==> config.mk <==
export PLATFORM = ihp-sg13g2
export DESIGN_NAME = serial_subtractor16_flat
export DESIGN_NICKNAME = d
export VERILOG_FILES = /design/src/rtl/serial_subtractor16_pkg.sv /design/src/rtl/serial_subtractor16_if.sv /design/src/rtl/serial_subtractor16_slice.sv /design/src/rtl/serial_subtractor16.sv /design/src/flat_wrapper.sv
export SDC_FILE = /design/constraint.sdc
export NUM_CORES = 1
export LEC_CHECK = 0
export BUFFER_PORTS_ARGS = -buffer_cell sg13g2_buf_2
export CORE_MARGIN = 17
export CORE_UTILIZATION = 55
export DETAILED_ROUTE_END_ITERATION = 16
export GPL_TIMING_DRIVEN = 0
export PLACE_DENSITY = 0.81
export RECOVER_POWER = 25
export SLEW_MARGIN = 20
export SYNTH_ARGS = -nofsm -noshare
export SYNTH_HDL_FRONTEND = slang
export SYNTH_HIERARCHICAL = 1
export SYNTH_SLANG_ARGS = --single-unit
==> constraint.sdc <==
create_clock -name clk -period 3.65 [get_ports clk]
set_input_delay 0.73 -clock clk [delete_from_list [all_inputs] [get_ports clk]]
set_output_delay 0.73 -clock clk [all_outputs]
set_load 0.1 [all_outputs]
==> src/rtl/serial_subtractor16_pkg.sv <==
// Shared parameters, state encoding and flag helpers for the slice-serial 16-bit subtractor.
package sub_pkg;
    localparam int WIDTH  = 16;
    localparam int SLICE  = 4;
    localparam int NSLICE = WIDTH / SLICE;
    localparam int CNT_W  = $clog2(NSLICE);
    localparam int BASE_W = $clog2(WIDTH);

    typedef enum logic [1:0] {
        IDLE = 2'd0,
        RUN  = 2'd1,
        DONE = 2'd2
    } state_t;

    // Signed overflow: operands of differing sign and the result sign departs from the minuend.
    function automatic logic ovf_calc(input logic a_msb, input logic b_msb, input logic d_msb);
        return (a_msb ^ b_msb) & (d_msb ^ a_msb);
    endfunction
endpackage

==> src/rtl/serial_subtractor16_if.sv <==
// Start/done request and result bus of the serial subtractor.
interface serial_subtractor16_if;
    import sub_pkg::*;

    logic             start;
    logic [WIDTH-1:0] a;
    logic [WIDTH-1:0] b;
    logic             bin;
    logic             busy;
    logic             done;
    logic [WIDTH-1:0] diff;
    logic             bout;
    logic             ovf;

    modport master (
        output start, a, b, bin,
        input  busy, done, diff, bout, ovf
    );

    modport slave (
        input  start, a, b, bin,
        output busy, done, diff, bout, ovf
    );
endinterface

==> src/rtl/serial_subtractor16_slice.sv <==
// Combinational SLICE-bit ripple-borrow subtractor: d = x - y - bi, bo = borrow out.
module sub_slice #(
    parameter int SLICE = 4
) (
    input  logic [SLICE-1:0] x,
    input  logic [SLICE-1:0] y,
    input  logic             bi,
    output logic [SLICE-1:0] d,
    output logic             bo
);
    logic [SLICE:0] br_s;

    // Ripple the borrow through each bit of the slice.
    always_comb begin
        br_s    = '0;
        d       = '0;
        br_s[0] = bi;
        for (int i = 0; i < SLICE; i++) begin
            d[i]      = x[i] ^ y[i] ^ br_s[i];
            br_s[i+1] = (~x[i] & y[i]) | (~(x[i] ^ y[i]) & br_s[i]);
        end
        bo = br_s[SLICE];
    end
endmodule

==> src/rtl/serial_subtractor16.sv <==
// 16-bit subtractor computing a - b - bin one slice per clock through a single shared slice.
module serial_subtractor16
    import sub_pkg::*;
(
    input  logic                 clk,
    input  logic                 reset,
    serial_subtractor16_if.slave bus
);
    localparam logic [CNT_W-1:0] LAST_CNT = CNT_W'(NSLICE - 1);

    state_t             state_q,  state_d;
    logic [CNT_W-1:0]   cnt_q,    cnt_d;
    logic [WIDTH-1:0]   a_q,      a_d;
    logic [WIDTH-1:0]   b_q,      b_d;
    logic               borrow_q, borrow_d;
    logic [WIDTH-1:0]   work_q,   work_d;
    logic [WIDTH-1:0]   diff_q,   diff_d;
    logic               bout_q,   bout_d;
    logic               ovf_q,    ovf_d;
    logic               busy_q,   busy_d;
    logic               done_q,   done_d;

    logic [BASE_W-1:0]  base_s;
    logic [SLICE-1:0]   x_s;
    logic [SLICE-1:0]   y_s;
    logic [SLICE-1:0]   d_s;
    logic               bo_s;
    logic [WIDTH-1:0]   work_nxt_s;

    assign base_s = BASE_W'(cnt_q) * BASE_W'(SLICE);
    assign x_s    = a_q[base_s +: SLICE];
    assign y_s    = b_q[base_s +: SLICE];

    sub_slice #(.SLICE(SLICE)) u_slice (
        .x  (x_s),
        .y  (y_s),
        .bi (borrow_q),
        .d  (d_s),
        .bo (bo_s)
    );

    // State, operand and result registers.
    always_ff @(posedge clk or posedge reset) begin
        if (reset) begin
            state_q  <= IDLE;
            cnt_q    <= {CNT_W{1'b0}};
            a_q      <= {WIDTH{1'b0}};
            b_q      <= {WIDTH{1'b0}};
            borrow_q <= 1'b0;
            work_q   <= {WIDTH{1'b0}};
            diff_q   <= {WIDTH{1'b0}};
            bout_q   <= 1'b0;
            ovf_q    <= 1'b0;
            busy_q   <= 1'b0;
            done_q   <= 1'b0;
        end else begin
            state_q  <= state_d;
            cnt_q    <= cnt_d;
            a_q      <= a_d;
            b_q      <= b_d;
            borrow_q <= borrow_d;
            work_q   <= work_d;
            diff_q   <= diff_d;
            bout_q   <= bout_d;
            ovf_q    <= ovf_d;
            busy_q   <= busy_d;
            done_q   <= done_d;
        end
    end

    // Next-state logic; results only move on the edge that finishes the last slice.
    always_comb begin
        state_d    = state_q;
        cnt_d      = cnt_q;
        a_d        = a_q;
        b_d        = b_q;
        borrow_d   = borrow_q;
        work_d     = work_q;
        diff_d     = diff_q;
        bout_d     = bout_q;
        ovf_d      = ovf_q;
        busy_d     = busy_q;
        done_d     = 1'b0;
        work_nxt_s = work_q;
        work_nxt_s[base_s +: SLICE] = d_s;

        case (state_q)
            IDLE: begin
                if (bus.start) begin
                    a_d      = bus.a;
                    b_d      = bus.b;
                    borrow_d = bus.bin;
                    cnt_d    = {CNT_W{1'b0}};
                    busy_d   = 1'b1;
                    state_d  = RUN;
                end else begin
                    busy_d   = 1'b0;
                end
            end
            RUN: begin
                work_d   = work_nxt_s;
                borrow_d = bo_s;
                if (cnt_q == LAST_CNT) begin
                    diff_d  = work_nxt_s;
                    bout_d  = bo_s;
                    ovf_d   = ovf_calc(a_q[WIDTH-1], b_q[WIDTH-1], work_nxt_s[WIDTH-1]);
                    done_d  = 1'b1;
                    cnt_d   = {CNT_W{1'b0}};
                    state_d = DONE;
                end else begin
                    cnt_d   = cnt_q + CNT_W'(1);
                end
            end
            DONE: begin
                busy_d  = 1'b0;
                state_d = IDLE;
            end
            default: begin
                busy_d  = 1'b0;
                cnt_d   = {CNT_W{1'b0}};
                state_d = IDLE;
            end
        endcase
    end

    assign bus.busy = busy_q;
    assign bus.done = done_q;
    assign bus.diff = diff_q;
    assign bus.bout = bout_q;
    assign bus.ovf  = ovf_q;
endmodule

==> src/flat_wrapper.sv <==
// flat-port wrapper written by rule: the top's interface ports become plain ports
module serial_subtractor16_flat import sub_pkg::*;
  (clk, reset, bus_start, bus_a, bus_b, bus_bin, bus_busy, bus_done, bus_diff, bus_bout, bus_ovf);
  serial_subtractor16_if bus_i ();
  input  logic clk;
  input  logic reset;
  input wire logic [$bits(bus_i.start)-1:0] bus_start;
  input wire logic [$bits(bus_i.a)-1:0] bus_a;
  input wire logic [$bits(bus_i.b)-1:0] bus_b;
  input wire logic [$bits(bus_i.bin)-1:0] bus_bin;
  output wire logic [$bits(bus_i.busy)-1:0] bus_busy;
  output wire logic [$bits(bus_i.done)-1:0] bus_done;
  output wire logic [$bits(bus_i.diff)-1:0] bus_diff;
  output wire logic [$bits(bus_i.bout)-1:0] bus_bout;
  output wire logic [$bits(bus_i.ovf)-1:0] bus_ovf;
  assign bus_i.start = bus_start;
  assign bus_i.a = bus_a;
  assign bus_i.b = bus_b;
  assign bus_i.bin = bus_bin;
  assign bus_busy = bus_i.busy;
  assign bus_done = bus_i.done;
  assign bus_diff = bus_i.diff;
  assign bus_bout = bus_i.bout;
  assign bus_ovf = bus_i.ovf;
  serial_subtractor16 u_core (.clk(clk), .reset(reset), .bus(bus_i));
endmodule
==> impl_metrics.toml, run 1 <==
[synth]
yosysMostFrequentCell = "dfrbpq_1"
yosys.area.top_type_share_pct = 60.82
synth_area_um2 = 5558
synth.avg_cell_area_um2 = 27.38
syn-num-nets = 239
synth_flop_cell = "dfrbpq_1"
yosys-top-cells-count = "69 x dfrbpq_1, 60 x mux2_1, 8 x mux4_1, 8 x o21ai_1"
synth_top_area_cell = "dfrbpq_1"
synth.distinct_cells = 26
synth_area_leaders = "dfrbpq_1 61%, mux2_1 20%, mux4_1 5.5%"
synthCells = 203
synth_warnings = 5
seq_area_frac_synth_pct = 60.82
synth_seq_cells = 69

[detailed_routing]
drt-wirelength-per-cell_um = 28.80
drtIter0Drc = 90
drcViolationCount = 0
totalWireLength_mm = 8.785
route.metal4.wl_um = 50
drt.antenna.violating_nets = 0
drtPass1Iterations = 4
routed-wl-metal3_mm = 3.829
wl_metal2_mm = 4.905
vias = 1786
vias_per_cell = 5.856

[clock_tree]
clock-sinks = 69
hold_buffers = 0
post-cts-setup-buffer-count = 0
clkSlewWorstSetupHoldPaths_ps = 30
clock_path_buffers = 2
h-tree-depth = 4
cts-root-buf = "buf_4"
cts_inserted_buffers = 17
cts_tree = "built"
insertion_delay_ps = 330
cts_resized = 0

[die]
dieArea_um2 = 18100
io_pins = 56
die_x_um = 134.5
initial_utilization_pct = 56.64
die_h_um = 134.5
coreArea_um2 = 9812
num_rows = 26
n_tap_cell = 0

[global_route]
grt_pass1_wl_mm = 14.14
grt_pass1_vias = 2045
grt.total_usage_pct = 7.390
grt_antenna_before_repair = 0
overflow = 0
grt_start_max_net_pins = 17

[cells_and_area]
syn2layout_area_growth_pct = 18.77
drive_above_1_share_pct = 26.23
fillers = 440
diodes = 0
nets = 332

[run_status]
status = "finished with violations"
violations = "fanout limit"

[sta]
hold_viol_final = 0
fin_tns_setup_ps = 0
max_freq_mhz = 433.0
clock_skew_ps = 2.304
fin_crit_sh_pct = 63.27
post-route-min-period_ps = 2309
slew_headroom_pct = 75.52
finalSetupViolations = 0
rsz0062_at_grt = "no"
slew_violations = 0
tightestPinTransition_ps = 613.8
drv_fanout = 1

[hold_path]
holdCritPathClass = "reg2reg"

[critical_path]
cp_slowest_stage_delay_ps = 350
cp_cell_sequence = "buf_4 -> buf_1 -> buf_1 -> mux4_1 -> nor2b_1 -> o21ai_1 -> o21ai_1 -> a21oi_1 -> xnor2_1 -> nand3b_1 -> o21ai_1 -> mux2_1"
cp_max_fo = 8
cp_slowest_cell = "mux4_1"
cp.arrival_ps = 2530
crit_family = "buffers and inverters"
crit_top_cell = "o21ai_1"
critPathLaunchType = "flip-flop"
criticalPathCategory = "reg2reg"
path_buf_inv = 3
endpoint_kind = "flip-flop"
required_ps = 3870

[placed_design]
place_hpwl_mm = 6.823
port-buffer-count = 55
gp_congestion = 0.5023

[job]
max_cap_violations = 0
stage by stage:
stage	cells	setup slack [ps]	util [%]	instance area (um^2)	hold WS [ps]
floorplan	203	1508	-	5558	294.1
global placement	258	1113	61.72	6056	305.4
detailed placement	277	1391	63.13	6194	309.2
CTS	305	1395	67.73	6646	317.3
global route	305	1138	67.27	6601	329.9
finish	305	1341	67.27	6601	315.0
area by class of cell:
cell class	instances	area [um^2]	share of cell area, %
plain buffers	9	163.3	2.474
clock inverters	11	59.88	0.9071
repair buffers	74	635.0	9.621
inverters	7	38.10	0.5772
clock buffers	17	391.9	5.937
multi-input cells	118	1932	29.27
flip-flops and latches	69	3380	51.21
routing by layer:
layer | track usage (%) | share of wire [%]
Metal2 | 19.23 | 56
Metal3 | 11.26 | 44
Metal4 | 0 | 0.57
Metal5 | 0 | 0
sequential cells by signal, summed over array words and instances, names as in the netlist:
| signal | count |
|---|---|
| u_core/a_q | 16 |
| u_core/b_q | 16 |
| u_core/bus.diff | 16 |
| u_core/work_q | 12 |
| u_core/cnt_q | 2 |
| u_core/state_q | 2 |
| u_core/borrow_q | 1 |
| u_core/bus.bout | 1 |
| u_core/bus.busy | 1 |
| u_core/bus.done | 1 |
| u_core/bus.ovf | 1 |
final timing paths:
path | end | start | slack, ps | depth (start not counted)
hold / removal | u_core/bus.diff[9] | u_core/bus.diff[9] | 310 | 1
setup reg to reg | u_core/bus.ovf | u_core/cnt_q[0] | 1340 | 12
setup / recovery | u_core/bus.ovf | u_core/cnt_q[0] | 1340 | 12
max in group asynchronous | u_core/a_q[13] | reset | 2270 | 5
min in group asynchronous | u_core/borrow_q | reset | 800 | 3
hold reg to reg | u_core/bus.diff[9] | u_core/bus.diff[9] | 310 | 1
logic make-up after synthesis:
kind of cell / after synthesis / synth area share [%]
AOI/OAI and AO/OA: 15 / 2.611
xor gates and xnor gates: 9 / 2.351
buffers and inverters: 16 / 4.179
DFF: 69 / 60.82
muxes: 70 / 25.79
and+or+nand+nor: 24 / 4.244
cell usage in the layout, fill, tap and decap left out:
| cell | instances |
|---|---|
| xor2_1 | 2 |
| buf_1 | 22 |
| nor2_1 | 5 |
| xnor2_1 | 7 |
| nand3b_1 | 1 |
| buf_2 | 54 |
| inv_1 | 18 |
| a21o_1 | 2 |
| nand2b_1 | 5 |
| nor3_2 | 1 |
| mux4_1 | 8 |
| mux2_2 | 2 |
| o21ai_1 | 8 |
| mux2_1 | 60 |
| a21oi_1 | 4 |
| nand4_1 | 1 |
| buf_8 | 21 |
| nor3_1 | 5 |
| nand2_1 | 1 |
| dlygate4sd3_1 | 1 |
| a22oi_1 | 1 |
| buf_4 | 2 |
| and3_1 | 1 |
| dfrbpq_1 | 69 |
| nor2b_1 | 4 |
Power of run 1 is left out: the tool's default activity adds up to more than one toggle a clock period on the data nets, which glitch-free logic cannot reach.
==> run 2, diff against run 1 <==
--- a/config.mk
+++ b/config.mk
@@ -5,12 +5,13 @@
 export SDC_FILE = /design/constraint.sdc
 export NUM_CORES = 1
 export LEC_CHECK = 0
+export ABC_AREA = 1
 export BUFFER_PORTS_ARGS = -buffer_cell sg13g2_buf_2
 export CORE_MARGIN = 17
-export CORE_UTILIZATION = 55
+export CORE_UTILIZATION = 50
 export DETAILED_ROUTE_END_ITERATION = 16
 export GPL_TIMING_DRIVEN = 0
-export PLACE_DENSITY = 0.81
+export PLACE_DENSITY = 0.77
 export RECOVER_POWER = 25
 export SLEW_MARGIN = 20
 export SYNTH_ARGS = -nofsm -noshare
==> constraint.sdc (replaced) <==
create_clock -name clk -period 2.01 [get_ports clk]
set_input_delay 0.402 -clock clk [delete_from_list [all_inputs] [get_ports clk]]
set_output_delay 0.402 -clock clk [all_outputs]
set_load 0.1 [all_outputs]
==> run 2 against run 1 <==
Against the previous run: the flow still finishes with violations (fanout limit); clock skew rose by 2.4 ps; cell count increased by 28%; synthesized cell count rose by 37%; synthesized area is 4.4% higher; die area up 11%; critical path type unchanged.
==> impl_metrics.toml, run 2 <==
[run_status]
status = "finished with violations"
violations = "fanout limit"

[detailed_routing]
route.metal4.wl_um = 174
vias = 2267
wl_metal2_mm = 5.036
drt-wirelength-per-cell_um = 25.23
drtIter0Drc = 121
drt.antenna.violating_nets = 0
routed-wl-metal3_mm = 4.585
drtPass1Iterations = 4
drcViolationCount = 0
vias_per_cell = 5.828
totalWireLength_mm = 9.813

[critical_path]
crit_top_cell = "nand2_2"
crit_family = "simple AND/OR/NAND/NOR gates"
cp_slowest_stage_delay_ps = 220
r2r-end = "u_core/work_q[3]"
reg2reg_from = "u_core/cnt_q[0]"
cp_cell_sequence = "nor2_2 -> buf_2 -> buf_2 -> a22oi_1 -> nand2_2 -> inv_4 -> nor2_2 -> o21ai_1 -> nand2_1 -> nand2_2 -> nand2_2 -> nand2_2 -> nand2_2 -> nand2_1 -> inv_1 -> nand2_1 -> o21ai_1 -> a21oi_1"
path_buf_inv = 4
required_ps = 2210
r2r.worst_path.cells = 18
cp_slowest_cell = "dfrbpq_2"
criticalPathCategory = "reg2reg"
cp.arrival_ps = 2020
cp_max_fo = 8
reg2reg_setup_slack_ps = 190
critPathLaunchType = "flip-flop"
endpoint_kind = "flip-flop"

[die]
coreArea_um2 = 11330
die_x_um = 141.7
die_h_um = 141.7
dieArea_um2 = 20090
num_rows = 28
n_tap_cell = 0
io_pins = 56
initial_utilization_pct = 51.23

[clock_tree]
clkSlewWorstSetupHoldPaths_ps = 30
hold_buffers = 0
clock_path_buffers = 2
cts_inserted_buffers = 17
cts_tree = "built"
cts-root-buf = "buf_4"
h-tree-depth = 4
insertion_delay_ps = 330
clock-sinks = 70

[synth]
synth_top_area_cell = "dfrbpq_1"
synth.avg_cell_area_um2 = 20.88
synth_warnings = 5
yosysMostFrequentCell = "dfrbpq_1"
synth_area_leaders = "dfrbpq_1 59%, mux2_1 15%, nand2_1 4.3%"
syn-num-nets = 314
synth_seq_cells = 70
synth_area_um2 = 5804
synth.distinct_cells = 21
yosys-top-cells-count = "70 x dfrbpq_1, 48 x mux2_1, 34 x nand2_1, 21 x inv_1, 21 x o21ai_1"
seq_area_frac_synth_pct = 59.09
yosys.area.top_type_share_pct = 59.09
synthCells = 278
synth_flop_cell = "dfrbpq_1"

[hold_path]
hold_path.startpoint = "bus_a[6]"
holdCritPathClass = "in2reg"
hold_path_depth = 2
whs_endpoint = "u_core/a_q[6]"

[sta]
drv_fanout = 1
hold_viol_final = 0
clock_skew_ps = 4.701
tightestPinTransition_ps = 283.5
rsz0062_at_grt = "no"
slew_violations = 0
finalSetupViolations = 0
slew_headroom_pct = 88.69
post-route-min-period_ps = 1816
max_freq_mhz = 550.6
setup_slack_ps = 193.8
fin_crit_sh_pct = 90.36

[global_route]
grt_start_max_net_pins = 17
grt_pass1_wl_mm = 15.50
grt.total_usage_pct = 7.097
overflow = 0
grt_antenna_before_repair = 0
grt_pass1_vias = 2503

[cells_and_area]
nets = 417
diodes = 0
drive_above_1_share_pct = 26.99
syn2layout_area_growth_pct = 19.72
final_cell_mix = "68 x dfrbpq_1, 60 x buf_2, 48 x mux2_1"
layout_commonest_cell = "dfrbpq_1"

[placed_design]
port-buffer-count = 55
pre_cts_slack_ps = 0.1361
gp_congestion = 0.5112
place_hpwl_mm = 7.494

[job]
max_cap_violations = 0
[run 2: changes by cell type after synthesis, sizes merged, moves of 8 or more]
cell / previous run / this run
a22oi: 1 / 16
mux2: 62 / 48
o21ai: 8 / 21
nor2: 5 / 16
mux4: 8 / 0
a21oi: 4 / 13
nand2: 1 / 41
inv: 7 / 25
[run 2: cell families (layout without fill, tap and decap cells)]
family,after synthesis,after routing,synth area share (%)
flip-flops,70,70,59.09
AND/OR/NAND/NOR,69,69,9.754
AO/OA/AOI/OAI,50,50,8.774
multiplexers,48,48,15.01
buffers and inverters,35,146,5.877
XOR/XNOR,6,6,1.501
[run 2: metal layers]
metal	global-route usage, %	share of wire, %
Metal3	12.19	47
Metal5	0	0.17
Metal2	16.65	51
Metal4	0	1.8
[run 2: final cells by class]
cell class / instances / area [um^2]
multi-input combinational: 173 / 2034
sequential: 70 / 3433
inverter: 25 / 157.9
timing repair buffer: 84 / 714.9
buffer: 10 / 163.3
clock buffer: 17 / 391.9
fill: 571 / 4380
clock inverter: 10 / 54.43
[run 2: worst max path at each step]
stage,startpoint,endpoint,slack [ps],cells past startpoint
final,u_core/cnt_q[0],u_core/work_q[3],190,18
after global routing,u_core/cnt_q[0],u_core/bus.diff[7],20,16
after CTS,u_core/cnt_q[0],u_core/work_q[3],20,18
after detailed placement,u_core/cnt_q[1],u_core/work_q[3],0.1,18
after global placement,reset,u_core/bus.diff[13],-260,2
after floorplan,reset,u_core/a_q[0],180,1
[run 2: stage by stage]
stage	std cells	hold slack (ps)	cell area, um^2	util [%]	setup TNS [ps]
after global placement	333	280.6	6303	55.64	-17000
after global routing	389	225.8	6949	61.34	0
final	389	259.6	6949	61.34	0
after CTS	383	242.1	6920	61.08	0
after detailed placement	356	283.3	6470	57.11	0
after floorplan	278	267.7	5804	-	0
[run 2: worst reg2reg max path, stage delays in order, from the launching register on]
cell,delay [ps]
dfrbpq_2,220
nor2_2,150
buf_2,140
buf_2,140
a22oi_1,100
nand2_2,70
inv_4,30
nor2_2,50
o21ai_1,90
nand2_1,60
nand2_2,60
nand2_2,40
nand2_2,50
nand2_2,30
nand2_1,80
inv_1,100
nand2_1,80
o21ai_1,80
a21oi_1,100
[run 2: what timing repair did]
item                                    in CTS  in global routing
resized for setup                            2                  6
setup buffers                                0                  6
endpoints found under the setup margin       4                 15
pin swaps                                    0                  2
Power of run 2 is left out for the same reason.
==> run 3, diff against run 2 <==
--- a/config.mk
+++ b/config.mk
@@ -8,10 +8,11 @@
 export ABC_AREA = 1
 export BUFFER_PORTS_ARGS = -buffer_cell sg13g2_buf_2
 export CORE_MARGIN = 17
-export CORE_UTILIZATION = 50
+export CORE_UTILIZATION = 51
+export CTS_BUF_LIST = sg13g2_buf_4
 export DETAILED_ROUTE_END_ITERATION = 16
 export GPL_TIMING_DRIVEN = 0
-export PLACE_DENSITY = 0.77
+export PLACE_DENSITY = 0.78
 export RECOVER_POWER = 25
 export SLEW_MARGIN = 20
 export SYNTH_ARGS = -nofsm -noshare
==> run 3 against run 2 <==
Against the previous run: the run still ends with fanout limit unresolved; clock skew hardly changed; design area is 2.7% lower; die area is 1.5% lower; critical path depth stayed put; global-route usage is 0.37 points higher; critical path type unchanged; critical endpoint is now u_core/work_q[7].
==> impl_metrics.toml, run 3 (same netlist as run 2, synthesis figures left out) <==
[run_status]
status = "finished with violations"
violations = "fanout limit"

[die]
io_pins = 56
num_rows = 27
n_tap_cell = 0
coreArea_um2 = 10830
die_h_um = 140.7
die_x_um = 140.7
dieArea_um2 = 19790
initial_utilization_pct = 53.61

[sta]
tightestPinTransition_ps = 286.7
slew_violations = 0
rsz0062_at_grt = "no"
max_freq_mhz = 543.3
fin_crit_sh_pct = 91.58
clock_skew_ps = 4.607
whs_ps = 298.4
slew_headroom_pct = 88.57
hold_viol_final = 0
drv_fanout = 1
finalSetupViolations = 0
post-route-min-period_ps = 1841

[cells_and_area]
final_cell_mix = "68 x dfrbpq_1, 60 x buf_2, 48 x mux2_1"
nets = 411
layout_commonest_cell = "dfrbpq_1"
post-route-util_pct = 62.44
postLayoutCellArea_um2 = 6760
diodes = 0
multi_input_comb_area_um2 = 2034
syn2layout_area_growth_pct = 16.47
drive_above_1_share_pct = 27.42
regArea_um2 = 3433
fillers = 548

[global_route]
use_metal2_pct = 19.02
grt_use_metal3_pct = 11.69
grt-busiest-layer = "Metal2"
metal4_usage_pct = 0
grt_pass1_vias = 2546
grt_pass1_wl_mm = 16.18
grt_antenna_before_repair = 0
grt.total_usage_pct = 7.467
grt_start_max_net_pins = 17
overflow = 0

[clock_tree]
hold_buffers = 0
cts_inserted_buffers = 17
clock-sinks = 70
h-tree-depth = 4
clock_path_buffers = 2
clkSlewWorstSetupHoldPaths_ps = 40
cts-root-buf = "buf_4"
cts_tree = "built"
insertion_delay_ps = 290

[detailed_routing]
drt-wirelength-per-cell_um = 26.36
drtIter0Drc = 162
vias_per_cell = 6.018
drt.antenna.violating_nets = 0
totalWireLength_mm = 10.10
drtPass1Iterations = 4
vias = 2305
drcViolationCount = 0

[critical_path]
cp_slowest_stage_delay_ps = 240
path_buf_inv = 5
required_ps = 2180
cp.arrival_ps = 2010
critPathLaunchType = "flip-flop"
cp_cell_sequence = "inv_1 -> nand2_2 -> buf_2 -> inv_2 -> a22oi_1 -> nand2_2 -> inv_4 -> nor2_2 -> o21ai_1 -> nand2_1 -> nand2_2 -> nand2_2 -> nand2_2 -> nand2_2 -> nand2_1 -> inv_1 -> o21ai_1 -> mux2_1"
cp_max_fo = 8
endpoint_kind = "flip-flop"
cp_slowest_cell = "dfrbpq_2"
crit_cells = 18
crit_family = "simple AND/OR/NAND/NOR gates"
criticalPathCategory = "reg2reg"
r2r.worst_path.cells = 18
crit_top_cell = "nand2_2"

[placed_design]
dpl_cell_area_um2 = 6463
gp_congestion = 0.5070
place_hpwl_mm = 7.732
port-buffer-count = 55

[hold_path]
hold_path_depth = 2
holdCritPathClass = "reg2reg"

[job]
max_cap_violations = 0
[run 3: cell count changes in the layout (fill, tap and decap cells not counted), sizes merged]
cell,change
buf,-6
[run 3: metal layers]
metal,wire (um),up-vias,part of all wire [%]
Metal1,-,1202,-
Metal2,5322,1067,53
Metal3,4536,36,45
Metal4,236,0,2.3
Metal5,0,-,0
[run 3: final timing paths]
kind                              startpoint           endpoint  slack, ps
max                          u_core/cnt_q[0]   u_core/work_q[7]        170
max reg2reg                  u_core/cnt_q[0]   u_core/work_q[7]        170
max in group asynchronous              reset   u_core/work_q[1]        930
min                        u_core/work_q[15]  u_core/work_q[15]        300
min in group asynchronous              reset   u_core/work_q[6]        520
min reg2reg                u_core/work_q[15]  u_core/work_q[15]        300
[run 3: final cells by class]
type                    instances  share of cell area (%)
flip-flops and latches         70                   50.78
multi-input cells             173                   30.09
repair buffers                 78                   9.930
clock buffers                  17                   3.650
plain buffers                  10                   2.415
inverters                      25                   2.335
clock inverters                10                  0.8052
[run 3: stage by stage]
stage / setup WS (ps) / TNS (ps) / instances
after floorplan: 179.1 / 0 / 278
after global placement: -252.8 / -17110 / 333
after detailed placement: -74.59 / -400.6 / 355
after CTS: 0.2760 / 0 / 382
after global routing: 0.4041 / 0 / 383
final: 169.3 / 0 / 383
[run 3: what timing repair did]
action                                 CTS  global route
pin swaps                                0             2
setup buffers                            0             1
endpoints found under the hold margin    0             0
gates resized for setup                  4             4
cloned                                   0             0
setup endpoints to repair               11            13
[run 3: worst min-delay path: stages (launching register included)]
cell and delay, ps:
dfrbpq_1 180, inv_1 30, a21oi_1 50
Power of run 3 is left out for the same reason.
